The PDK used here is ASAP7 with modified .lib files: the timing, capacitance and power values were changed, while the .lef, .gds and wire RC files are unchanged. All results below are for the modified .lib, and differ from what the original PDK gives.

`src/rtl/ddr_cmd_pin_sequencer.sv`:
```
// DDR4 command/address pin sequencer.
// Abstract commands are queued in a small FIFO. The head is encoded onto the
// CA pins once the command-gap and CAS-to-CAS down-counters have reached zero.
// Every cycle with no issue drives deselect (DES).
module ddr_cmd_pin_sequencer #(
   parameter int ROW_WIDTH   = 14,
   parameter int COL_WIDTH   = 10,
   parameter int BG_WIDTH    = 2,
   parameter int BA_WIDTH    = 2,
   parameter int FIFO_DEPTH  = 4,
   parameter int MIN_CMD_GAP = 1,
   parameter int TCCD        = 4,
   parameter int PAR_EN      = 1
) (
   input  logic                 clock_n,
   input  logic                 reset,
   input  logic                 cmd_valid,
   output logic                 cmd_ready,
   input  logic [2:0]           cmd_op,
   input  logic [BG_WIDTH-1:0]  cmd_bg,
   input  logic [BA_WIDTH-1:0]  cmd_ba,
   input  logic [ROW_WIDTH-1:0] cmd_row,
   input  logic [COL_WIDTH-1:0] cmd_col,
   input  logic                 cmd_ap,
   input  logic                 cmd_bc_n,
   output logic                 cs_n,
   output logic                 act_n,
   output logic                 ras_n_a16,
   output logic                 cas_n_a15,
   output logic                 we_n_a14,
   output logic                 addr17,
   output logic                 addr13,
   output logic                 bc_n_a12,
   output logic                 addr11,
   output logic                 ap_a10,
   output logic [9:0]           addr9_0,
   output logic [BG_WIDTH-1:0]  bg_addr,
   output logic [BA_WIDTH-1:0]  ba_addr,
   output logic                 par,
   output logic                 issued_valid,
   output logic [2:0]           issued_op,
   output logic                 op_err
);

   localparam int PTR_W = (FIFO_DEPTH > 1) ? $clog2(FIFO_DEPTH) : 1;
   localparam int CNT_W = PTR_W + 1;
   localparam int GAP_W = $clog2(MIN_CMD_GAP + 1);
   localparam int CAS_W = $clog2(TCCD + 1);

   localparam logic [2:0] OP_NOP = 3'd0;
   localparam logic [2:0] OP_ACT = 3'd1;
   localparam logic [2:0] OP_RD  = 3'd2;
   localparam logic [2:0] OP_WR  = 3'd3;
   localparam logic [2:0] OP_PRE = 3'd4;
   localparam logic [2:0] OP_REF = 3'd5;
   localparam logic [2:0] OP_MRS = 3'd6;
   localparam logic [2:0] OP_RSV = 3'd7;

   typedef struct packed {
      logic [2:0]           op;
      logic [BG_WIDTH-1:0]  bg;
      logic [BA_WIDTH-1:0]  ba;
      logic [ROW_WIDTH-1:0] row;
      logic [COL_WIDTH-1:0] col;
      logic                 ap;
      logic                 bc_n;
   } entry_t;

   entry_t               mem_q [FIFO_DEPTH];
   entry_t               mem_d [FIFO_DEPTH];
   logic [PTR_W-1:0]     wr_ptr_q, wr_ptr_d;
   logic [PTR_W-1:0]     rd_ptr_q, rd_ptr_d;
   logic [CNT_W-1:0]     count_q, count_d;
   logic [GAP_W-1:0]     gap_cnt_q, gap_cnt_d;
   logic [CAS_W-1:0]     cas_cnt_q, cas_cnt_d;

   logic                 cs_n_q, cs_n_d;
   logic                 act_n_q, act_n_d;
   logic [17:0]          addr_q, addr_d;
   logic [BG_WIDTH-1:0]  bg_q, bg_d;
   logic [BA_WIDTH-1:0]  ba_q, ba_d;
   logic                 par_q, par_d;
   logic                 issued_valid_q, issued_valid_d;
   logic [2:0]           issued_op_q, issued_op_d;
   logic                 op_err_q, op_err_d;

   entry_t               in_entry;
   entry_t               head;
   logic                 xfer;
   logic                 push;
   logic                 fifo_empty;
   logic                 head_avail;
   logic                 head_is_cas;
   logic                 issue;
   logic                 enc_act_n;
   logic [17:0]          enc_addr;

   // Handshake, bypass head selection and the issue decision.
   always_comb begin
      cmd_ready   = !reset && (count_q < CNT_W'(FIFO_DEPTH));
      xfer        = cmd_valid && cmd_ready;
      in_entry    = '{op: cmd_op, bg: cmd_bg, ba: cmd_ba, row: cmd_row,
                      col: cmd_col, ap: cmd_ap, bc_n: cmd_bc_n};
      push        = xfer && (cmd_op != OP_RSV);
      fifo_empty  = (count_q == '0);
      // An empty queue lets a command being pushed this edge issue directly.
      head        = fifo_empty ? in_entry : mem_q[rd_ptr_q];
      head_avail  = !fifo_empty || push;
      head_is_cas = (head.op == OP_RD) || (head.op == OP_WR);
      issue       = head_avail && (gap_cnt_q == '0) &&
                    (!head_is_cas || (cas_cnt_q == '0));
   end

   // Encode the head command onto act_n and A17..A0 (A16..A14 double as ras/cas/we).
   always_comb begin
      enc_act_n = 1'b1;
      enc_addr  = '0;
      unique case (head.op)
         OP_ACT: begin
            enc_act_n = 1'b0;
            enc_addr  = 18'(head.row);
         end
         OP_RD, OP_WR: begin
            enc_addr[16]  = 1'b1;
            enc_addr[15]  = 1'b0;
            enc_addr[14]  = (head.op == OP_RD);
            enc_addr[12]  = head.bc_n;
            enc_addr[10]  = head.ap;
            enc_addr[9:0] = head.col[9:0];
         end
         OP_PRE: begin
            enc_addr[16:14] = 3'b010;
            enc_addr[10]    = head.ap;
         end
         OP_REF: begin
            enc_addr[16:14] = 3'b001;
         end
         OP_MRS: begin
            enc_addr[16:14] = 3'b000;
            enc_addr[13:0]  = head.row[13:0];
         end
         default: begin
            // NOP; reserved ops never reach the queue.
            enc_addr[16:14] = 3'b111;
         end
      endcase
   end

   // Next-state for queue, spacing counters and the pin register.
   always_comb begin
      mem_d    = mem_q;
      wr_ptr_d = wr_ptr_q;
      rd_ptr_d = rd_ptr_q;
      count_d  = count_q;

      if (push) begin
         mem_d[wr_ptr_q] = in_entry;
         wr_ptr_d        = wr_ptr_q + PTR_W'(1);
      end
      if (issue) begin
         rd_ptr_d = rd_ptr_q + PTR_W'(1);
      end
      unique case ({push, issue})
         2'b10:   count_d = count_q + CNT_W'(1);
         2'b01:   count_d = count_q - CNT_W'(1);
         default: count_d = count_q;
      endcase

      gap_cnt_d = (gap_cnt_q != '0) ? gap_cnt_q - GAP_W'(1) : gap_cnt_q;
      cas_cnt_d = (cas_cnt_q != '0) ? cas_cnt_q - CAS_W'(1) : cas_cnt_q;
      if (issue) begin
         gap_cnt_d = GAP_W'(MIN_CMD_GAP - 1);
         if (head_is_cas) begin
            cas_cnt_d = CAS_W'(TCCD - 1);
         end
      end

      cs_n_d         = 1'b1;
      act_n_d        = 1'b1;
      addr_d         = '1;
      bg_d           = '1;
      ba_d           = '1;
      par_d          = 1'b0;
      issued_valid_d = 1'b0;
      issued_op_d    = 3'd0;
      if (issue) begin
         cs_n_d         = 1'b0;
         act_n_d        = enc_act_n;
         addr_d         = enc_addr;
         bg_d           = head.bg;
         ba_d           = head.ba;
         par_d          = (PAR_EN != 0) ? ^{enc_act_n, enc_addr, head.bg, head.ba} : 1'b0;
         issued_valid_d = 1'b1;
         issued_op_d    = head.op;
      end

      op_err_d = xfer && (cmd_op == OP_RSV);
   end

   // Queue storage; contents need no reset because count gates every read.
   always_ff @(posedge clock_n) begin
      mem_q <= mem_d;
   end

   // Control state and pin register; reset flushes the queue and drives DES.
   always_ff @(posedge clock_n) begin
      if (reset) begin
         wr_ptr_q       <= '0;
         rd_ptr_q       <= '0;
         count_q        <= '0;
         gap_cnt_q      <= '0;
         cas_cnt_q      <= '0;
         cs_n_q         <= 1'b1;
         act_n_q        <= 1'b1;
         addr_q         <= '1;
         bg_q           <= '1;
         ba_q           <= '1;
         par_q          <= 1'b0;
         issued_valid_q <= 1'b0;
         issued_op_q    <= 3'd0;
         op_err_q       <= 1'b0;
      end else begin
         wr_ptr_q       <= wr_ptr_d;
         rd_ptr_q       <= rd_ptr_d;
         count_q        <= count_d;
         gap_cnt_q      <= gap_cnt_d;
         cas_cnt_q      <= cas_cnt_d;
         cs_n_q         <= cs_n_d;
         act_n_q        <= act_n_d;
         addr_q         <= addr_d;
         bg_q           <= bg_d;
         ba_q           <= ba_d;
         par_q          <= par_d;
         issued_valid_q <= issued_valid_d;
         issued_op_q    <= issued_op_d;
         op_err_q       <= op_err_d;
      end
   end

   assign cs_n         = cs_n_q;
   assign act_n        = act_n_q;
   assign ras_n_a16    = addr_q[16];
   assign cas_n_a15    = addr_q[15];
   assign we_n_a14     = addr_q[14];
   assign addr17       = addr_q[17];
   assign addr13       = addr_q[13];
   assign bc_n_a12     = addr_q[12];
   assign addr11       = addr_q[11];
   assign ap_a10       = addr_q[10];
   assign addr9_0      = addr_q[9:0];
   assign bg_addr      = bg_q;
   assign ba_addr      = ba_q;
   assign par          = par_q;
   assign issued_valid = issued_valid_q;
   assign issued_op    = issued_op_q;
   assign op_err       = op_err_q;

endmodule

```
`config.mk`:
```
export PLATFORM = asap7
export DESIGN_NAME = ddr_cmd_pin_sequencer
export DESIGN_NICKNAME = d
export VERILOG_FILES = /design/src/rtl/ddr_cmd_pin_sequencer.sv
export SDC_FILE = /design/constraint.sdc
export NUM_CORES = 1
export LEC_CHECK = 0
export ABC_AREA = 1
export BUFFER_PORTS_ARGS = -buffer_cell BUFx4_ASAP7_75t_R
export CORE_MARGIN = 3
export CORE_UTILIZATION = 40
export CORNER = TC
export DETAILED_ROUTE_END_ITERATION = 10
export PLACE_DENSITY = 0.69
export SYNTH_ARGS = -nofsm -noshare
export SYNTH_HDL_FRONTEND = slang
export SYNTH_SLANG_ARGS = --single-unit
export TC_NLDM_LIB_FILES = /design/modified/asap7sc7p5t_AO_RVT_TT_nldm_211120.lib /design/modified/asap7sc7p5t_INVBUF_RVT_TT_nldm_220122.lib /design/modified/asap7sc7p5t_OA_RVT_TT_nldm_211120.lib /design/modified/asap7sc7p5t_SIMPLE_RVT_TT_nldm_211120.lib /design/modified/asap7sc7p5t_SEQ_RVT_TT_nldm_220123.lib
```
`constraint.sdc`:
```
# times in ps, capacitances in fF
create_clock -name clock_n -period 740 [get_ports clock_n]
set_input_delay 74 -clock clock_n [delete_from_list [all_inputs] [get_ports clock_n]]
set_output_delay 74 -clock clock_n [all_outputs]
set_load 1 [all_outputs]
```
`asap7_excerpts/config.mk`:
```
# Some lines of asap7/config.mk
# A value set with ?= is a default, which the design's own settings replace.
export DONT_USE_CELLS          = *x1p*_ASAP7* *xp*_ASAP7*
export DONT_USE_CELLS          += SDF* ICG*
export IO_PLACER_H             ?= M4
export IO_PLACER_V             ?= M5
export MIN_ROUTING_LAYER       ?= M2
export MIN_CLK_ROUTING_LAYER   ?= M4
export MAX_ROUTING_LAYER       ?= M7
```
`asap7_excerpts/tech.lef`:
```
# Some lines of asap7/lef/asap7_tech_1x_201209.lef
LAYER M2
  TYPE ROUTING ;
  DIRECTION HORIZONTAL ;
  WIDTH 0.018 ;
  PITCH 0.045 0.036 ;
END M2
LAYER M3
  TYPE ROUTING ;
  DIRECTION VERTICAL ;
  PITCH 0.036 ;
  WIDTH 0.018 ;
END M3
LAYER M4
  TYPE ROUTING ;
  DIRECTION HORIZONTAL ;
  PITCH 0.048 ;
  WIDTH 0.024 ;
END M4
LAYER M5
  TYPE ROUTING ;
  DIRECTION VERTICAL ;
  PITCH 0.048 ;
  WIDTH 0.024 ;
END M5
LAYER M6
  TYPE ROUTING ;
  DIRECTION HORIZONTAL ;
  PITCH 0.064 ;
  WIDTH 0.032 ;
END M6
LAYER M7
  TYPE ROUTING ;
  DIRECTION VERTICAL ;
  PITCH 0.064 ;
  WIDTH 0.032 ;
  TYPE ROUTING ;
  DIRECTION VERTICAL ;
END M7
# Some lines of asap7/lef/asap7sc7p5t_28_R_1x_220121a.lef
SITE asap7sc7p5t
  CLASS CORE ;
  SIZE 0.054 BY 0.270 ;
END asap7sc7p5t
```
`asap7_excerpts/setRC.tcl`:
```
# Some lines of asap7/setRC.tcl
# Resistance in kohm and capacitance in fF, per um of wire. Final timing uses extracted values instead.
set_layer_rc -layer M2 -resistance 4.62311E-02 -capacitance 1.84542E-01
set_layer_rc -layer M3 -resistance 3.63251E-02 -capacitance 1.53955E-01
set_layer_rc -layer M4 -resistance 2.03083E-02 -capacitance 1.89434E-01
set_layer_rc -layer M5 -resistance 1.93005E-02 -capacitance 1.71593E-01
set_layer_rc -layer M6 -resistance 1.18619E-02 -capacitance 1.76146E-01
set_layer_rc -layer M7 -resistance 1.25311E-02 -capacitance 1.47030E-01
set_wire_rc -signal -resistance 3.23151E-02 -capacitance 1.73323E-01
set_wire_rc -clock -resistance 5.13971E-02 -capacitance 1.44549E-01
```
`asap7_excerpts/modified/cells.lib`:
```
/* Modified .lib (not the original ASAP7 values) */
/* Excerpt of the modified library that the flow read. Cells: for some kinds of gate, the type with
   the most total area after synthesis of run 1. Some cells of the worst setup path after synthesis
   of run 1 are included. Delay tables are given for some arcs of that path, cut to the rows and
   columns near its slews and loads. Further tables are examples, with their first few index points
   only. Units and nominal conditions, the same in each file, are given once. Everything else is
   left out. */
/* /design/modified/asap7sc7p5t_AO_RVT_TT_nldm_211120.lib (modified) */
library (asap7sc7p5t_AO_RVT_TT_nldm_211120) {
  delay_model : table_lookup;
  capacitive_load_unit (1,ff);
  leakage_power_unit : "1pW";
  time_unit : "1ps";
  voltage_unit : "1V";
  nom_voltage : 0.7;
  lu_table_template (delay_template_7x7_x1) {
    variable_1 : input_net_transition;
    variable_2 : total_output_net_capacitance;
  }
  power_lut_template (power_template_7x7_x1) {
    variable_1 : input_transition_time;
    variable_2 : total_output_net_capacitance;
  }
  cell (AO21x1_ASAP7_75t_R) {
    area : 0.08748;
    leakage_power () {
      value : 132.253;
    }
    pin (Y) {
      direction : output;
      function : "(A1 * A2) + (B)";
      max_capacitance : 46.08;
      internal_power () {
        related_pin : "B";
        when : "(!A1 * !A2)";
        rise_power (power_template_7x7_x1) {
          index_1 ("5, 10");
          index_2 ("0.72, 1.44");
          values ( \
            "0.0950077, 0.0988184", \
            "0.0910973, 0.0946928" \
          );
        }
      }
    }
    pin (A1) {
      direction : input;
      capacitance : 0.4337;
    }
    pin (A2) {
      direction : input;
      capacitance : 0.444616;
    }
    pin (B) {
      direction : input;
      capacitance : 0.445175;
    }
  }
  cell (AOI21x1_ASAP7_75t_R) {
    area : 0.11664;
    pin (Y) {
      direction : output;
      function : "(!A1 * !B) + (!A2 * !B)";
      max_capacitance : 23.04;
      timing () {
        related_pin : "A2";
        timing_sense : negative_unate;
        timing_type : combinational;
        cell_rise (delay_template_7x7_x1) {
          index_1 ("5, 10, 20");
          index_2 ("2.88, 5.76");
          values ( \
            "34.9393, 55.812", \
            "37.5808, 58.4919", \
            "42.6682, 63.5701" \
          );
        }
      }
    }
    pin (A1) {
      direction : input;
      capacitance : 0.867766;
    }
    pin (A2) {
      direction : input;
      capacitance : 0.751365;
    }
    pin (B) {
      direction : input;
      capacitance : 0.884809;
    }
  }
}
/* /design/modified/asap7sc7p5t_INVBUF_RVT_TT_nldm_220122.lib (modified) */
library (asap7sc7p5t_INVBUF_RVT_TT_nldm_211120) {
  lu_table_template (delay_template_7x7_x1) {
    variable_1 : input_net_transition;
    variable_2 : total_output_net_capacitance;
  }
  cell (BUFx2_ASAP7_75t_R) {
    area : 0.0729;
    leakage_power () {
      value : 118.691;
    }
    pin (Y) {
      direction : output;
      function : "A";
      max_capacitance : 92.16;
    }
    pin (A) {
      direction : input;
      capacitance : 0.480851;
    }
  }
  cell (BUFx4f_ASAP7_75t_R) {
    area : 0.11664;
    pin (Y) {
      direction : output;
      function : "A";
      max_capacitance : 184.32;
      timing () {
        related_pin : "A";
        timing_sense : positive_unate;
        timing_type : combinational;
        cell_fall (delay_template_7x7_x1) {
          index_1 ("20, 40");
          index_2 ("5.76, 11.52");
          values ( \
            "24.9032, 29.9026", \
            "30.9919, 36.0858" \
          );
        }
      }
    }
    pin (A) {
      direction : input;
      capacitance : 0.903771;
    }
  }
  cell (INVx1_ASAP7_75t_R) {
    area : 0.04374;
    leakage_power () {
      value : 59.8558;
    }
    pin (Y) {
      direction : output;
      function : "!A";
      max_capacitance : 46.08;
    }
    pin (A) {
      direction : input;
      capacitance : 0.440149;
    }
  }
  cell (INVx2_ASAP7_75t_R) {
    area : 0.05832;
    pin (Y) {
      direction : output;
      function : "!A";
      max_capacitance : 92.16;
      timing () {
        related_pin : "A";
        timing_sense : negative_unate;
        timing_type : combinational;
        cell_fall (delay_template_7x7_x1) {
          index_1 ("10, 20, 40");
          index_2 ("1.44, 2.88, 5.76, 11.52");
          values ( \
            "12.4265, 16.7269, 24.6656, 40.6026", \
            "16.3117, 22.0616, 30.7814, 46.6295", \
            "21.4197, 29.367, 41.1936, 59.0973" \
          );
        }
      }
    }
    pin (A) {
      direction : input;
      capacitance : 0.846895;
    }
  }
}
/* /design/modified/asap7sc7p5t_OA_RVT_TT_nldm_211120.lib (modified) */
library (asap7sc7p5t_OA_RVT_TT_nldm_211120) {
  lu_table_template (delay_template_7x7_x1) {
    variable_1 : input_net_transition;
    variable_2 : total_output_net_capacitance;
  }
  cell (OAI21x1_ASAP7_75t_R) {
    area : 0.11664;
    leakage_power () {
      value : 137.283;
    }
    pin (Y) {
      direction : output;
      function : "(!A1 * !A2) + (!B)";
      max_capacitance : 46.08;
      timing () {
        related_pin : "A1";
        timing_sense : negative_unate;
        timing_type : combinational;
        cell_rise (delay_template_7x7_x1) {
          index_1 ("5, 10");
          index_2 ("0.72, 1.44, 2.88");
          values ( \
            "15.704, 20.0357, 28.6325", \
            "18.0099, 22.385, 31.0361" \
          );
        }
      }
    }
    pin (A1) {
      direction : input;
      capacitance : 1.13465;
    }
    pin (A2) {
      direction : input;
      capacitance : 0.971547;
    }
    pin (B) {
      direction : input;
      capacitance : 1.2757;
    }
  }
}
/* /design/modified/asap7sc7p5t_SIMPLE_RVT_TT_nldm_211120.lib (modified) */
library (asap7sc7p5t_SIMPLE_RVT_TT_nldm_211120) {
  lu_table_template (delay_template_7x7_x1) {
    variable_1 : input_net_transition;
    variable_2 : total_output_net_capacitance;
  }
  power_lut_template (power_template_7x7_x1) {
    variable_1 : input_transition_time;
    variable_2 : total_output_net_capacitance;
  }
  cell (AND2x2_ASAP7_75t_R) {
    area : 0.08748;
    leakage_power () {
      value : 101.854;
    }
    pin (Y) {
      direction : output;
      function : "(A * B)";
      max_capacitance : 92.16;
    }
    pin (A) {
      direction : input;
      capacitance : 0.454326;
    }
    pin (B) {
      direction : input;
      capacitance : 0.494743;
    }
  }
  cell (AND2x4_ASAP7_75t_R) {
    area : 0.1458;
    pin (Y) {
      direction : output;
      function : "(A * B)";
      max_capacitance : 184.32;
      timing () {
        related_pin : "A";
        timing_sense : positive_unate;
        timing_type : combinational;
        cell_fall (delay_template_7x7_x1) {
          index_1 ("40, 80");
          index_2 ("2.88, 5.76, 11.52");
          values ( \
            "33.0179, 36.2762, 41.894", \
            "43.0089, 46.6144, 52.4407" \
          );
        }
      }
    }
    pin (A) {
      direction : input;
      capacitance : 0.961451;
    }
    pin (B) {
      direction : input;
      capacitance : 0.927232;
    }
  }
  cell (AND3x2_ASAP7_75t_R) {
    area : 0.10206;
    pin (Y) {
      direction : output;
      function : "(A * B * C)";
      max_capacitance : 92.16;
      timing () {
        related_pin : "A";
        timing_sense : positive_unate;
        timing_type : combinational;
        cell_rise (delay_template_7x7_x1) {
          index_1 ("10, 20, 40");
          index_2 ("1.44, 2.88, 5.76");
          values ( \
            "29.6337, 34.1907, 41.5915", \
            "32.6244, 37.0447, 44.4081", \
            "38.6055, 43.0335, 50.4093" \
          );
        }
      }
    }
    pin (A) {
      direction : input;
      capacitance : 0.555031;
    }
    pin (B) {
      direction : input;
      capacitance : 0.517757;
    }
    pin (C) {
      direction : input;
      capacitance : 0.549067;
    }
  }
  cell (NAND2x1_ASAP7_75t_R) {
    area : 0.08748;
    leakage_power () {
      value : 65.6896;
    }
    pin (Y) {
      direction : output;
      function : "(!A) + (!B)";
      max_capacitance : 46.08;
      internal_power () {
        related_pin : "B";
        rise_power (power_template_7x7_x1) {
          index_1 ("5, 10, 20");
          index_2 ("0.72, 1.44");
          values ( \
            "0.263697, 0.274187", \
            "0.253323, 0.261542", \
            "0.243061, 0.249314" \
          );
        }
      }
    }
    pin (A) {
      direction : input;
      capacitance : 1.01989;
    }
    pin (B) {
      direction : input;
      capacitance : 1.02004;
    }
  }
  cell (NAND2x2_ASAP7_75t_R) {
    area : 0.1458;
    pin (Y) {
      direction : output;
      function : "(!A) + (!B)";
      max_capacitance : 92.16;
      timing () {
        related_pin : "B";
        timing_sense : negative_unate;
        timing_type : combinational;
        cell_fall (delay_template_7x7_x1) {
          index_1 ("20, 40, 80, 160");
          index_2 ("1.44, 2.88");
          values ( \
            "11.6107, 14.8676", \
            "14.6068, 19.1143", \
            "18.13, 24.1508", \
            "21.8522, 30.1129" \
          );
        }
      }
    }
    pin (A) {
      direction : input;
      capacitance : 1.97971;
    }
    pin (B) {
      direction : input;
      capacitance : 2.10071;
    }
  }
  cell (NOR2x1_ASAP7_75t_R) {
    area : 0.08748;
    leakage_power () {
      value : 97.6547;
    }
    pin (Y) {
      direction : output;
      function : "(!A * !B)";
      max_capacitance : 46.08;
      timing () {
        related_pin : "A";
        timing_sense : negative_unate;
        timing_type : combinational;
        cell_rise (delay_template_7x7_x1) {
          index_1 ("5, 10, 20");
          index_2 ("0.72, 1.44");
          values ( \
            "17.3778, 22.6311", \
            "20.1931, 25.4879", \
            "24.6631, 30.5548" \
          );
        }
      }
    }
    pin (A) {
      direction : input;
      capacitance : 0.961306;
    }
    pin (B) {
      direction : input;
      capacitance : 0.976493;
    }
  }
  cell (OR3x1_ASAP7_75t_R) {
    area : 0.08748;
    leakage_power () {
      value : 75.0777;
    }
    pin (Y) {
      direction : output;
      function : "(A) + (B) + (C)";
      max_capacitance : 46.08;
      timing () {
        related_pin : "A";
        timing_sense : positive_unate;
        timing_type : combinational;
        cell_rise (delay_template_7x7_x1) {
          index_1 ("5, 10, 20");
          index_2 ("0.72, 1.44, 2.88");
          values ( \
            "14.103, 17.3469, 23.5115", \
            "15.8792, 19.117, 25.2914", \
            "18.9267, 22.1723, 28.3535" \
          );
        }
      }
    }
    pin (A) {
      direction : input;
      capacitance : 0.520528;
    }
    pin (B) {
      direction : input;
      capacitance : 0.486695;
    }
    pin (C) {
      direction : input;
      capacitance : 0.486946;
    }
  }
  cell (TIELOx1_ASAP7_75t_R) {
    area : 0.04374;
    leakage_power () {
      value : 1.47348;
    }
    pin (L) {
      direction : output;
      function : "0";
    }
  }
  cell (XNOR2x2_ASAP7_75t_R) {
    area : 0.16038;
    leakage_power () {
      value : 245.998;
    }
    pin (Y) {
      direction : output;
      function : "(A * B) + (!A * !B)";
      max_capacitance : 92.16;
      timing () {
        related_pin : "A";
        timing_sense : positive_unate;
        timing_type : combinational;
        when : "B";
        cell_rise (delay_template_7x7_x1) {
          index_1 ("5, 10, 20");
          index_2 ("1.44, 2.88, 5.76");
          values ( \
            "32.8458, 38.389, 47.9085", \
            "34.5776, 40.1201, 49.6415", \
            "37.9497, 43.4738, 52.9597" \
          );
        }
      }
    }
    pin (A) {
      direction : input;
      capacitance : 0.836483;
    }
    pin (B) {
      direction : input;
      capacitance : 0.808699;
    }
  }
}
/* /design/modified/asap7sc7p5t_SEQ_RVT_TT_nldm_220123.lib (modified) */
library (asap7sc7p5t_SEQ_RVT_TT_nldm_220123) {
  lu_table_template (delay_template_7x7) {
    variable_1 : input_net_transition;
    variable_2 : total_output_net_capacitance;
  }
  power_lut_template (passive_power_template_7x1) {
    variable_1 : input_transition_time;
  }
  cell (DFFHQNx1_ASAP7_75t_R) {
    area : 0.2916;
    leakage_power () {
      value : 236.629;
    }
    pin (QN) {
      direction : output;
      function : "IQN";
      max_capacitance : 46.08;
      timing () {
        related_pin : "CLK";
        timing_sense : non_unate;
        timing_type : rising_edge;
        cell_fall (delay_template_7x7) {
          index_1 ("5, 10");
          index_2 ("1.44, 2.88, 5.76");
          values ( \
            "75.4374, 87.8279, 106.343", \
            "78.0261, 90.4178, 108.934" \
          );
        }
      }
    }
    pin (CLK) {
      direction : input;
      capacitance : 0.417768;
      internal_power () {
        when : "(!D * !QN)";
        fall_power (passive_power_template_7x1) {
          index_1 ("5, 10");
          values ( \
            "1.02143, 1.01532" \
          );
        }
      }
    }
    pin (D) {
      direction : input;
      capacitance : 0.491763;
    }
    ff (IQN,IQNN) {
      clocked_on : "CLK";
      next_state : "!D";
    }
  }
}
```
The following results are with the modified .lib, not the original.
# ---- Use of the excerpt's cells after synthesis of run 1
# cell n area_um2
set synth_cells_by_type {}
lappend synth_cells_by_type {DFFHQNx1 172 50.155}
lappend synth_cells_by_type {AO21x1 181 15.834}
lappend synth_cells_by_type {NAND2x1 164 14.347}
lappend synth_cells_by_type {NOR2x1 134 11.722}
lappend synth_cells_by_type {AND2x2 87 7.611}
lappend synth_cells_by_type {OAI21x1 33 3.849}
lappend synth_cells_by_type {BUFx2 51 3.718}
lappend synth_cells_by_type {INVx1 57 2.493}
lappend synth_cells_by_type {OR3x1 28 2.449}
lappend synth_cells_by_type {AOI21x1 18 2.100}
lappend synth_cells_by_type {NAND2x2 13 1.895}
lappend synth_cells_by_type {XNOR2x2 5 0.802}
lappend synth_cells_by_type {INVx2 5 0.292}
lappend synth_cells_by_type {BUFx4f 2 0.233}
lappend synth_cells_by_type {AND2x4 1 0.146}
lappend synth_cells_by_type {AND3x2 1 0.102}
lappend synth_cells_by_type {TIELOx1 1 0.044}
lappend synth_cells_by_type {{types not in the excerpt (15)} 98 12.670}
lappend synth_cells_by_type {{all cells} 1051 130.462}

# ---- Slew, load and delay along the worst setup path after synthesis of run 1
# OpenSTA, ideal clock, no wires.
dict set report synth_path_start {
  path_kind {reg2reg}
  launch_clk_at_ps 0.0
}
# cell pins edges input_slew_ps fanout load_fF cell_delay_ps out_arrival_ps
set synth_path_arcs {}
lappend synth_path_arcs {DFFHQNx1 CLK->QN rise->fall 0.0 5 3.78 91.0 91.0}
lappend synth_path_arcs {AND2x4 A->Y fall->fall 60.5 10 6.98 42.8 133.8}
lappend synth_path_arcs {NAND2x2 B->Y fall->rise 18.8 4 2.84 18.4 152.2}
lappend synth_path_arcs {INVx2 A->Y rise->fall 32.8 3 2.94 27.0 179.1}
lappend synth_path_arcs {BUFx4f A->Y fall->fall 29.5 10 8.40 30.1 209.3}
lappend synth_path_arcs {NAND2x1 B->Y fall->rise 18.3 1 1.02 15.9 225.2}
lappend synth_path_arcs {NAND2x1 A->Y rise->fall 17.2 3 2.27 16.8 242.0}
lappend synth_path_arcs {NAND3x1 A->Y fall->rise 21.7 2 2.46 25.5 267.5}
lappend synth_path_arcs {NAND2x2 A->Y rise->fall 44.9 9 10.60 33.6 301.1}
lappend synth_path_arcs {BUFx12f A->Y fall->fall 46.1 10 12.46 30.4 331.5}
lappend synth_path_arcs {AOI21x1 A2->Y fall->rise 13.5 2 3.12 41.1 372.6}
lappend synth_path_arcs {NAND2x2 B->Y rise->fall 63.6 3 2.76 21.6 394.3}
lappend synth_path_arcs {NAND2x1 B->Y fall->rise 26.1 2 2.04 23.7 418.0}
lappend synth_path_arcs {NAND2x1 A->Y rise->fall 30.4 2 2.23 19.5 437.5}
lappend synth_path_arcs {NAND2x1 A->Y fall->rise 21.9 1 1.02 19.7 457.2}
lappend synth_path_arcs {NAND2x1 B->Y rise->fall 20.8 1 1.24 13.9 471.1}
lappend synth_path_arcs {NAND3x1 B->Y fall->rise 16.0 2 2.35 25.6 496.7}
lappend synth_path_arcs {NAND2x1 B->Y rise->fall 38.3 1 1.02 16.0 512.8}
lappend synth_path_arcs {NAND2x1 B->Y fall->rise 18.6 1 0.55 13.5 526.3}
lappend synth_path_arcs {AND3x2 A->Y rise->rise 16.2 1 0.49 28.5 554.8}
dict set report synth_capture {
  arrival_time_ps 554.8
  required_time_ps 709.9
  setup_slack_ps 155.1
}

The following results are with the modified .lib, not the original.
==> flow_metrics.py, run 1 <==
metrics = {
    "status": {
        "status": "finished, final reports clean",
    },
    "clocking": {
        "root_buffer": "BUFx4",
        "insertion_delay_ps": 78,
        "numCtsBuffers": 17,
        "cts.sinks": 172,
        "h-tree-depth": 4,
        "path_clk_slew_ps": 17,
        "cts_max_path_buffers": 2,
        "cts_tree": "built",
        "cts_setup_buffers": 0,
    },
    "detailed_routing": {
        "wire_per_inst_um": 2.10,
        "drt_iter0_markers": 145,
        "firstDrtPassIters": 4,
        "via_per_inst": 6.69,
        "wirelength_um": 2590,
        "vias": 8240,
        "drc_errors": 0,
        "postRouteAntennaNets": 0,
    },
    "synth": {
        "synth_area_um2": 130,
        "ys_warn_count": 1,
        "synth_seq_area_share_pct": 38.4,
        "ys_seq_elements": 172,
        "synth_common_cells": "181 x AO21x1, 172 x DFFHQNx1, 164 x NAND2x1, 134 x NOR2x1, 87 x AND2x2",
        "synth_ff_type": "DFFHQNx1",
        "synth_top_cell_by_area": "DFFHQNx1",
        "synth_top_area_share_pct": 38.4,
        "synthArstFlopShare_pct": 0,
        "yosys-top-cells-area": "DFFHQNx1 38%, AO21x1 12%, NAND2x1 11%, NOR2x1 9.0%, AND2x2 5.8%",
        "yosys.cell_types.count": 32,
        "syn-num-nets": 1087,
        "yosysMostFrequentCell": "AO21x1",
        "synth_cells": 1051,
        "synth_area_per_cell_um2": 0.124,
    },
    "placed_design": {
        "dp_hpwl_um": 1840,
        "place.port_buffers": 66,
        "gp_congestion": 0.545,
    },
    "die": {
        "pin_count": 67,
        "start_util_pct": 41.3,
        "core_um2": 316,
        "die_area_um2": 579,
        "fp.dieW_um": 24.1,
        "rows": 65,
        "die_h_um": 24.1,
    },
    "power_and_ir_drop": {
        "ir_worst_vdd_mv": 3.41,
        "power.density_nw_per_um2": 13500,
        "p_total_mw": 1.93,
        "p_leak_nw": 117,
    },
    "timing": {
        "rsz0062_at_grt": "no",
        "worst_pin_slew_ps": 285,
        "fin_skew_ps": 6.06,
        "setup_viol": 0,
        "finalMaxSlewViolations": 0,
        "fin_tns_setup_ps": 0,
        "hold_viol": 0,
        "slew_headroom_pct": 11.1,
        "post-route-min-period_ps": 705,
        "fin_crit_sh_pct": 95.2,
        "max_freq_mhz": 1420,
    },
    "worst_setup_path": {
        "critPathRequiredTime_ps": 800,
        "start_kind": "register",
        "cp.arrival_ps": 765,
        "worstSetupPathType": "register to register",
        "critPathMaxFanout": 48,
        "endpoint_kind": "register",
    },
    "worst_hold_path": {
        "hp-class": "primary input to register",
    },
    "global_route": {
        "grt_pass1_wl_um": 4020,
        "gr-usage-all-layers_pct": 5.36,
        "use_m4_pct": 1.56,
        "first_global_vias": 7468,
        "use_m2_pct": 13.6,
        "grt_max_degree": 69,
        "grt_overflow_total": 0,
        "gr-usage-m3_pct": 9.50,
        "busiest_layer": "M2",
    },
    "finish": {
        "nets": 1126,
        "layout-drive-gt1-share_pct": 23.7,
        "synthToLayoutAreaGrowth_pct": 9.81,
        "antenna-diode-count": 0,
    },
    "run": {
        "drv_cap": 0,
    },
}
[report_power, final]
part           internal (mW)  switching [mW]  total [mW]  leakage, nW
sequential             0.788          0.0578       0.846         39.6
clock                  0.113           0.105       0.219         6.81
combinational          0.426           0.437       0.863         71.0
total                   1.33           0.600        1.93          117
[layout make-up]
type | count | area, um^2
inverters | 64 | 3.05
flip-flops and latches | 172 | 50.2
tie cells | 1 | 0.0437
fillers | 1567 | 172
clock inverters | 14 | 2.77
clock buffers | 17 | 3.37
multi-input cells | 748 | 71.3
well taps | 130 | 3.79
repair buffers | 86 | 8.72
[path summary, 6_finish.rpt]
check                    start           end  slack [ps]  depth (start not counted)
setup reg to reg   rd_ptr_q[0]           par          35                         17
hold reg to reg   cas_cnt_q[0]  cas_cnt_q[0]         107                          2
hold / removal           reset  cas_cnt_q[1]          23                          2
setup / recovery   rd_ptr_q[0]           par          35                         17
[worst max-delay path: stages, from the launching register on]
cell and delay, ps:
DFFHQNx2 100, BUFx3 67, NAND2x1 26, NAND3x1 33, INVx1 30, OAI21x1 41, NAND3x1 27, NAND2x2 69
AOI21x1 66, NAND2x2 40, NAND2x1 23, NAND2x1 22, AND2x2 29, NAND2x2 13, NAND3x2 18, NAND2x1 16
NAND2x1 14, AND3x2 29
[sequential cells by signal (all words and copies together) (netlist names)]
signal / count
mem_q: 132
addr_q: 17
cas_cnt_q: 3
count_q: 3
issued_op: 3
ba_addr: 2
bg_addr: 2
rd_ptr_q: 2
wr_ptr_q: 2
act_n: 1
cs_n: 1
gap_cnt_q: 1
issued_valid: 1
op_err: 1
par: 1
[cell families after synthesis]
group           count (synthesis)  share of synthesized area [%]
xor+xnor                       10                           1.24
other cells                     1                         0.0335
flops                         172                           38.4
buf+inv                       130                           6.85
simple gates                  482                           34.4
compound gates                256                           19.0
[layout by cell type (no fill, tap or decap), types with 2 or more instances in the layout]
cell / count
AND2x2: 87
AND3x1: 22
AO21x1: 181
AOI21x1: 18
BUFx10: 16
BUFx3: 16
BUFx4: 67
BUFx6f: 4
CKINVDCx6p67: 3
CKINVDCx8: 3
DFFHQNx1: 170
INVx1: 58
INVx2: 4
INVx3: 2
INVx4: 3
INVx6: 2
INVx8: 2
NAND2x1: 164
NAND2x2: 13
NAND3x1: 21
NAND3x2: 2
NOR2x1: 134
OA211x2: 5
OA21x2: 9
OAI21x1: 33
OAI22x1: 9
OR2x2: 9
OR3x1: 28
XNOR2x2: 5
XOR2x2: 4
[repair_timing]
item | 4_1_cts | 5_1_grt
hold buffers | 0 | 0
gates resized for setup | 0 | 1
setup endpoints to repair | 0 | 1
[metal layers]
layer | vias up | share of wire (%) | routed length [um]
M1 | 3450 | - | -
M4 | 44 | 6.7 | 173
M7 | - | 0 | 0
M3 | 286 | 43 | 1120
M5 | 0 | 2.9 | 75
M2 | 4460 | 47 | 1220
M6 | 0 | 0 | 0
[per-stage QoR]
step / util [%] / setup slack [ps] / hold WS (ps) / instance area, um^2 / cells
floorplan: - / 155 / 92.6 / 130 / 1051
global placement: 43.4 / 31.3 / 107 / 137 / 1201
detailed placement: 43.4 / 24.7 / 108 / 137 / 1201
CTS: 45.4 / 27.7 / 21.3 / 143 / 1232
global route: 45.4 / 5.75 / 21.0 / 143 / 1232
finish: 45.4 / 35.4 / 23.0 / 143 / 1232
(Power assumes the default switching activity.)
==> run 2: changes to the inputs <==
CORE_ASPECT_RATIO = 0.6   (was unset)
The following results are with the modified .lib, not the original.
==> flow_metrics.py, run 2 (synthesized netlist as in run 1, its figures left out) <==
metrics = {
    "worst_setup_path": {
        "critPathRequiredTime_ps": 792,
        "cp_slowest_stage_delay_ps": 100,
        "r2r_end": "par",
        "rr_worst_depth": 18,
        "path_cells": "AND2x4, NAND2x2, BUFx3, OAI21x1, OAI21x1, XOR2x1, NAND2x1, NAND2x1, NAND2x1, NAND2x1, INVx1, NAND2x1, AND2x2, NAND2x2, NAND3x2, NAND2x1, NAND2x1, AND3x2",
        "cp.arrival_ps": 745,
        "endpoint_kind": "register",
        "start_kind": "register",
        "timing.rr.start": "count_q[0]",
        "r2r_slack_ps": 47,
        "critPathMaxFanout": 31,
        "cpMaxStageDelayCell": "DFFHQNx1",
        "timing.critical_path.from": "count_q[0]",
        "worstSetupPathType": "register to register",
        "crit_top_cell": "NAND2x1",
    },
    "detailed_routing": {
        "wire_per_inst_um": 2.20,
        "drt_iter0_markers": 197,
        "drc_errors": 0,
        "postRouteAntennaNets": 0,
        "vias": 8405,
        "wirelength_um": 2640,
        "via_per_inst": 6.99,
        "firstDrtPassIters": 4,
    },
    "finish": {
        "layout.cells.most_common": "AO21x1",
        "ff_latch_area_um2": 50.2,
        "multi_input_area_um2": 71.3,
        "fillers": 1504,
        "largest_reg_flops": 132,
        "layout-drive-gt1-share_pct": 23.7,
        "antenna-diode-count": 0,
        "nets": 1125,
        "synthToLayoutAreaGrowth_pct": 10.7,
        "reg_top3": "mem_q (132), addr_q (17)",
        "finalInstanceArea_um2": 144,
        "most-common-layout-cells": "181 x AO21x1, 170 x DFFHQNx1, 164 x NAND2x1, 134 x NOR2x1, 87 x AND2x2",
        "regMostFlops": "mem_q",
    },
    "power_and_ir_drop": {
        "ir_worst_vdd_mv": 3.91,
        "p_total_mw": 2.04,
        "p_leak_nw": 122,
        "power.density_nw_per_um2": 14100,
    },
    "placed_design": {
        "gp_congestion": 0.554,
        "dp_hpwl_um": 1890,
        "place.port_buffers": 66,
        "placed_cell_area_um2": 136,
    },
    "global_route": {
        "grt_overflow_total": 0,
        "gr-usage-all-layers_pct": 5.44,
        "first_global_vias": 7359,
        "grt_max_degree": 69,
        "grt_pass1_wl_um": 4060,
    },
    "timing": {
        "fin_tns_setup_ps": 0,
        "post-route-min-period_ps": 693,
        "fin_skew_ps": 8.47,
        "hold_viol": 0,
        "max_freq_mhz": 1440,
        "fin_crit_sh_pct": 93.7,
        "slew_headroom_pct": 56.2,
        "worst_pin_slew_ps": 140,
        "setup_viol": 0,
        "finalMaxSlewViolations": 0,
        "rsz0062_at_grt": "no",
    },
    "clocking": {
        "cts_hold_buf": 0,
        "insertion_delay_ps": 75,
        "cts_setup_buffers": 0,
        "path_clk_slew_ps": 13,
        "cts_tree": "built",
        "ctsResizeCount": 0,
        "numCtsBuffers": 17,
        "cts.sinks": 172,
        "cts_max_path_buffers": 2,
        "root_buffer": "BUFx8",
        "h-tree-depth": 4,
    },
    "status": {
        "status": "finished, final reports clean",
    },
    "worst_hold_path": {
        "whs_endpoint": "cas_cnt_q[0]",
        "hp-class": "primary input to register",
        "holdCritStartpoint": "reset",
        "holdPathStages": 2,
    },
    "run": {
        "drv_cap": 0,
    },
    "die": {
        "rows": 50,
        "fp.dieW_um": 29.3,
        "core_um2": 314,
        "die_area_um2": 586,
        "pin_count": 67,
        "start_util_pct": 41.5,
        "die_h_um": 20.0,
    },
}
==> run 2: changes by cell type in the layout (fill, tap and decap cells not counted), moves of 2 or more <==
cell,delta
BUFx10,-16
BUFx16f,+22
BUFx3,-2
CKINVDCx6p67,-2
CKINVDCx8,-3
INVx2,+4
INVx3,-2
INVx4,-2
==> run 2: how the worst max path moves through the flow <==
| stage | to | slack (ps) |
|---|---|---|
| final | par | 47 |
| after CTS | par | 50 |
| after global routing | par | 12 |
| after floorplan | par | 155 |
| after global placement | par | 52 |
| after detailed placement | par | 49 |
==> run 2: metrics by stage <==
step	hold WS, ps	worst slack (ps)	instances	utilization (%)
6_report	32.1	46.9	1202	46.0
5_1_grt	28.8	12.4	1202	46.0
4_1_cts	29.6	50.3	1202	46.0
3_5_place_dp	108	49.4	1170	43.4
3_3_place_gp	108	52.4	1170	43.4
2_1_floorplan	92.6	155	1051	-
==> run 2: worst max-delay path: cells and delay by family, from the launching register on <==
kind	cells	cell delay, ps
compound gates	2	100
xor+xnor	1	58
buf+inv	2	85
flops	1	100
simple gates	13	305
==> run 2: cell type report <==
type	instances	share of cell area, %
well taps	100	2.02
flip-flops and latches	172	34.7
repair buffers	85	6.01
inverters	64	2.10
tie cells	1	0.0303
multi-input cells	748	49.4
clock inverters	9	0.717
clock buffers	23	5.01
==> run 2: metal layers <==
layer	vias to the layer above	share of wire [%]	track usage, %	routed length, um
M7	-	0	0	0
M6	0	0	0	0
M5	2	4.0	1.90	106
M4	80	9.4	2.10	248
M3	388	42	9.21	1120
M2	4485	44	13.5	1170
M1	3450	-	-	-
==> run 2: power by group <==
part           leakage [nW]  internal, mW  switching, mW  total, mW
sequential             39.6         0.792         0.0587      0.850
clock                  11.1         0.212          0.112      0.325
combinational          70.9         0.424          0.439      0.863
total                   122          1.43          0.610       2.04
==> run 3: changes to the inputs <==
==> constraint.sdc (replaced) <==
# times in ps, capacitances in fF
create_clock -name clock_n -period 895 [get_ports clock_n]
set_input_delay 44.75 -clock clock_n [delete_from_list [all_inputs] [get_ports clock_n]]
set_output_delay 44.75 -clock clock_n [all_outputs]
set_load 1 [all_outputs]
The following results are with the modified .lib, not the original.
==> flow_metrics.py, run 3 (synthesized netlist as in run 1, its figures left out) <==
metrics = {
    "status": {
        "status": "finished, final reports clean",
    },
    "clocking": {
        "h-tree-depth": 4,
        "numCtsBuffers": 17,
        "cts.sinks": 172,
        "cts_hold_buf": 1,
        "root_buffer": "BUFx8",
        "cts_setup_buffers": 0,
        "insertion_delay_ps": 75,
        "cts_tree": "built",
        "cts_max_path_buffers": 2,
        "path_clk_slew_ps": 14,
        "ctsResizeCount": 0,
    },
    "timing": {
        "finalMaxSlewViolations": 0,
        "worst_pin_slew_ps": 233,
        "rsz0062_at_grt": "no",
        "fin_skew_ps": 7.33,
        "hold_viol": 0,
        "fin_crit_sh_pct": 89.4,
        "post-route-min-period_ps": 801,
        "setup_viol": 0,
        "max_freq_mhz": 1250,
        "fin_tns_setup_ps": 0,
        "slew_headroom_pct": 27.3,
    },
    "worst_setup_path": {
        "start_kind": "register",
        "worstSetupPathType": "register to register",
        "critPathMaxFanout": 18,
        "rr_worst_depth": 16,
        "endpoint_kind": "register",
        "critPathRequiredTime_ps": 950,
        "cp.arrival_ps": 855,
    },
    "finish": {
        "antenna-diode-count": 0,
        "layout.cells.most_common": "AO21x1",
        "nets": 1116,
        "instances_no_fill": 1193,
        "layout-drive-gt1-share_pct": 23.1,
        "most-common-layout-cells": "181 x AO21x1, 170 x DFFHQNx1, 164 x NAND2x1, 134 x NOR2x1, 87 x AND2x2",
        "fillers": 1554,
        "largest_reg_flops": 132,
        "multi_input_area_um2": 71.3,
        "regMostFlops": "mem_q",
        "synthToLayoutAreaGrowth_pct": 10.4,
        "utilization_pct": 45.9,
        "reg_top3": "mem_q (132), addr_q (17)",
        "ff_latch_area_um2": 50.2,
    },
    "power_and_ir_drop": {
        "power.density_nw_per_um2": 11600,
        "ir_worst_vdd_mv": 2.78,
        "p_leak_nw": 120,
    },
    "die": {
        "start_util_pct": 41.5,
        "rows": 50,
        "fp.dieW_um": 29.3,
        "die_h_um": 20.0,
        "core_um2": 314,
        "pin_count": 67,
        "die_area_um2": 586,
    },
    "global_route": {
        "gr-usage-all-layers_pct": 5.53,
        "grt_max_degree": 64,
        "first_global_vias": 7530,
        "grt_pass1_wl_um": 4130,
        "grt_overflow_total": 0,
    },
    "placed_design": {
        "place.port_buffers": 66,
        "gp_congestion": 0.553,
        "dp_hpwl_um": 1890,
        "dp_cells": 1160,
    },
    "detailed_routing": {
        "firstDrtPassIters": 4,
        "vias": 8522,
        "wire_per_inst_um": 2.26,
        "m4_length_um": 227,
        "via_per_inst": 7.14,
        "postRouteAntennaNets": 0,
        "routed-wl-m3_um": 1170,
        "wirelength_um": 2690,
        "drt_iter0_markers": 124,
        "wl_m2_um": 1190,
        "drc_errors": 0,
    },
    "run": {
        "drv_cap": 0,
    },
    "worst_hold_path": {
        "hp-class": "primary input to register",
        "holdPathStages": 3,
    },
}
-- run 3: worst max-delay path, stage by stage, from the launching register on --
cell and delay [ps]:
DFFHQNx1 132, NAND2x2 85, INVx2 109, NAND2x1 41, NAND2x1 32, NAND3x1 33
NAND2x2 56, NAND2x2 43, INVx1 40, NAND3x1 34, NAND2x1 15, NAND2x1 18
NAND2x1 12, XOR2x2 55, INVx1 21, NAND2x1 18, AND3x2 29
-- run 3: path summary, 6_finish.rpt --
path / startpoint / endpoint / slack [ps]
min: cmd_valid / op_err / 14
min reg2reg: cas_cnt_q[0] / cas_cnt_q[0] / 110
max: count_q[2] / par / 94
max reg2reg: count_q[2] / par / 94
-- run 3: routing by layer --
metal / up-vias / global-route usage [%] / share of wire [%]
M1: 3432 / - / -
M2: 4613 / 13.9 / 44
M3: 399 / 9.46 / 43
M4: 78 / 1.73 / 8.4
M5: 0 / 2.06 / 4.0
M6: 0 / 0 / 0
M7: - / 0 / 0
-- run 3: layout make-up --
cell class	count	area share, %
flip-flops and latches	172	34.8
clock buffers	20	4.35
multi-input cells	748	49.5
tie cells	1	0.0304
inverters	64	2.11
repair buffers	76	5.35
clock inverters	12	1.78
well taps	100	2.02
-- run 3: per-stage QoR --
stage | total power [mW] | hold slack [ps] | setup WS (ps) | instance area (um^2)
after global placement | 1.42 | 78.9 | 101 | 135
after global routing | 1.72 | 10.8 | 48.8 | 144
after CTS | 1.68 | 11.1 | 96.8 | 144
after floorplan | 1.36 | 63.3 | 310 | 130
after detailed placement | 1.43 | 79.0 | 90.1 | 135
final | 1.67 | 14.4 | 94.5 | 144
-- run 3: where the power goes --
| group | internal (mW) | leakage [nW] | switching (mW) |
|---|---|---|---|
| sequential | 0.654 | 39.6 | 0.0502 |
| combinational | 0.348 | 69.2 | 0.362 |
| clock | 0.160 | 10.7 | 0.0972 |
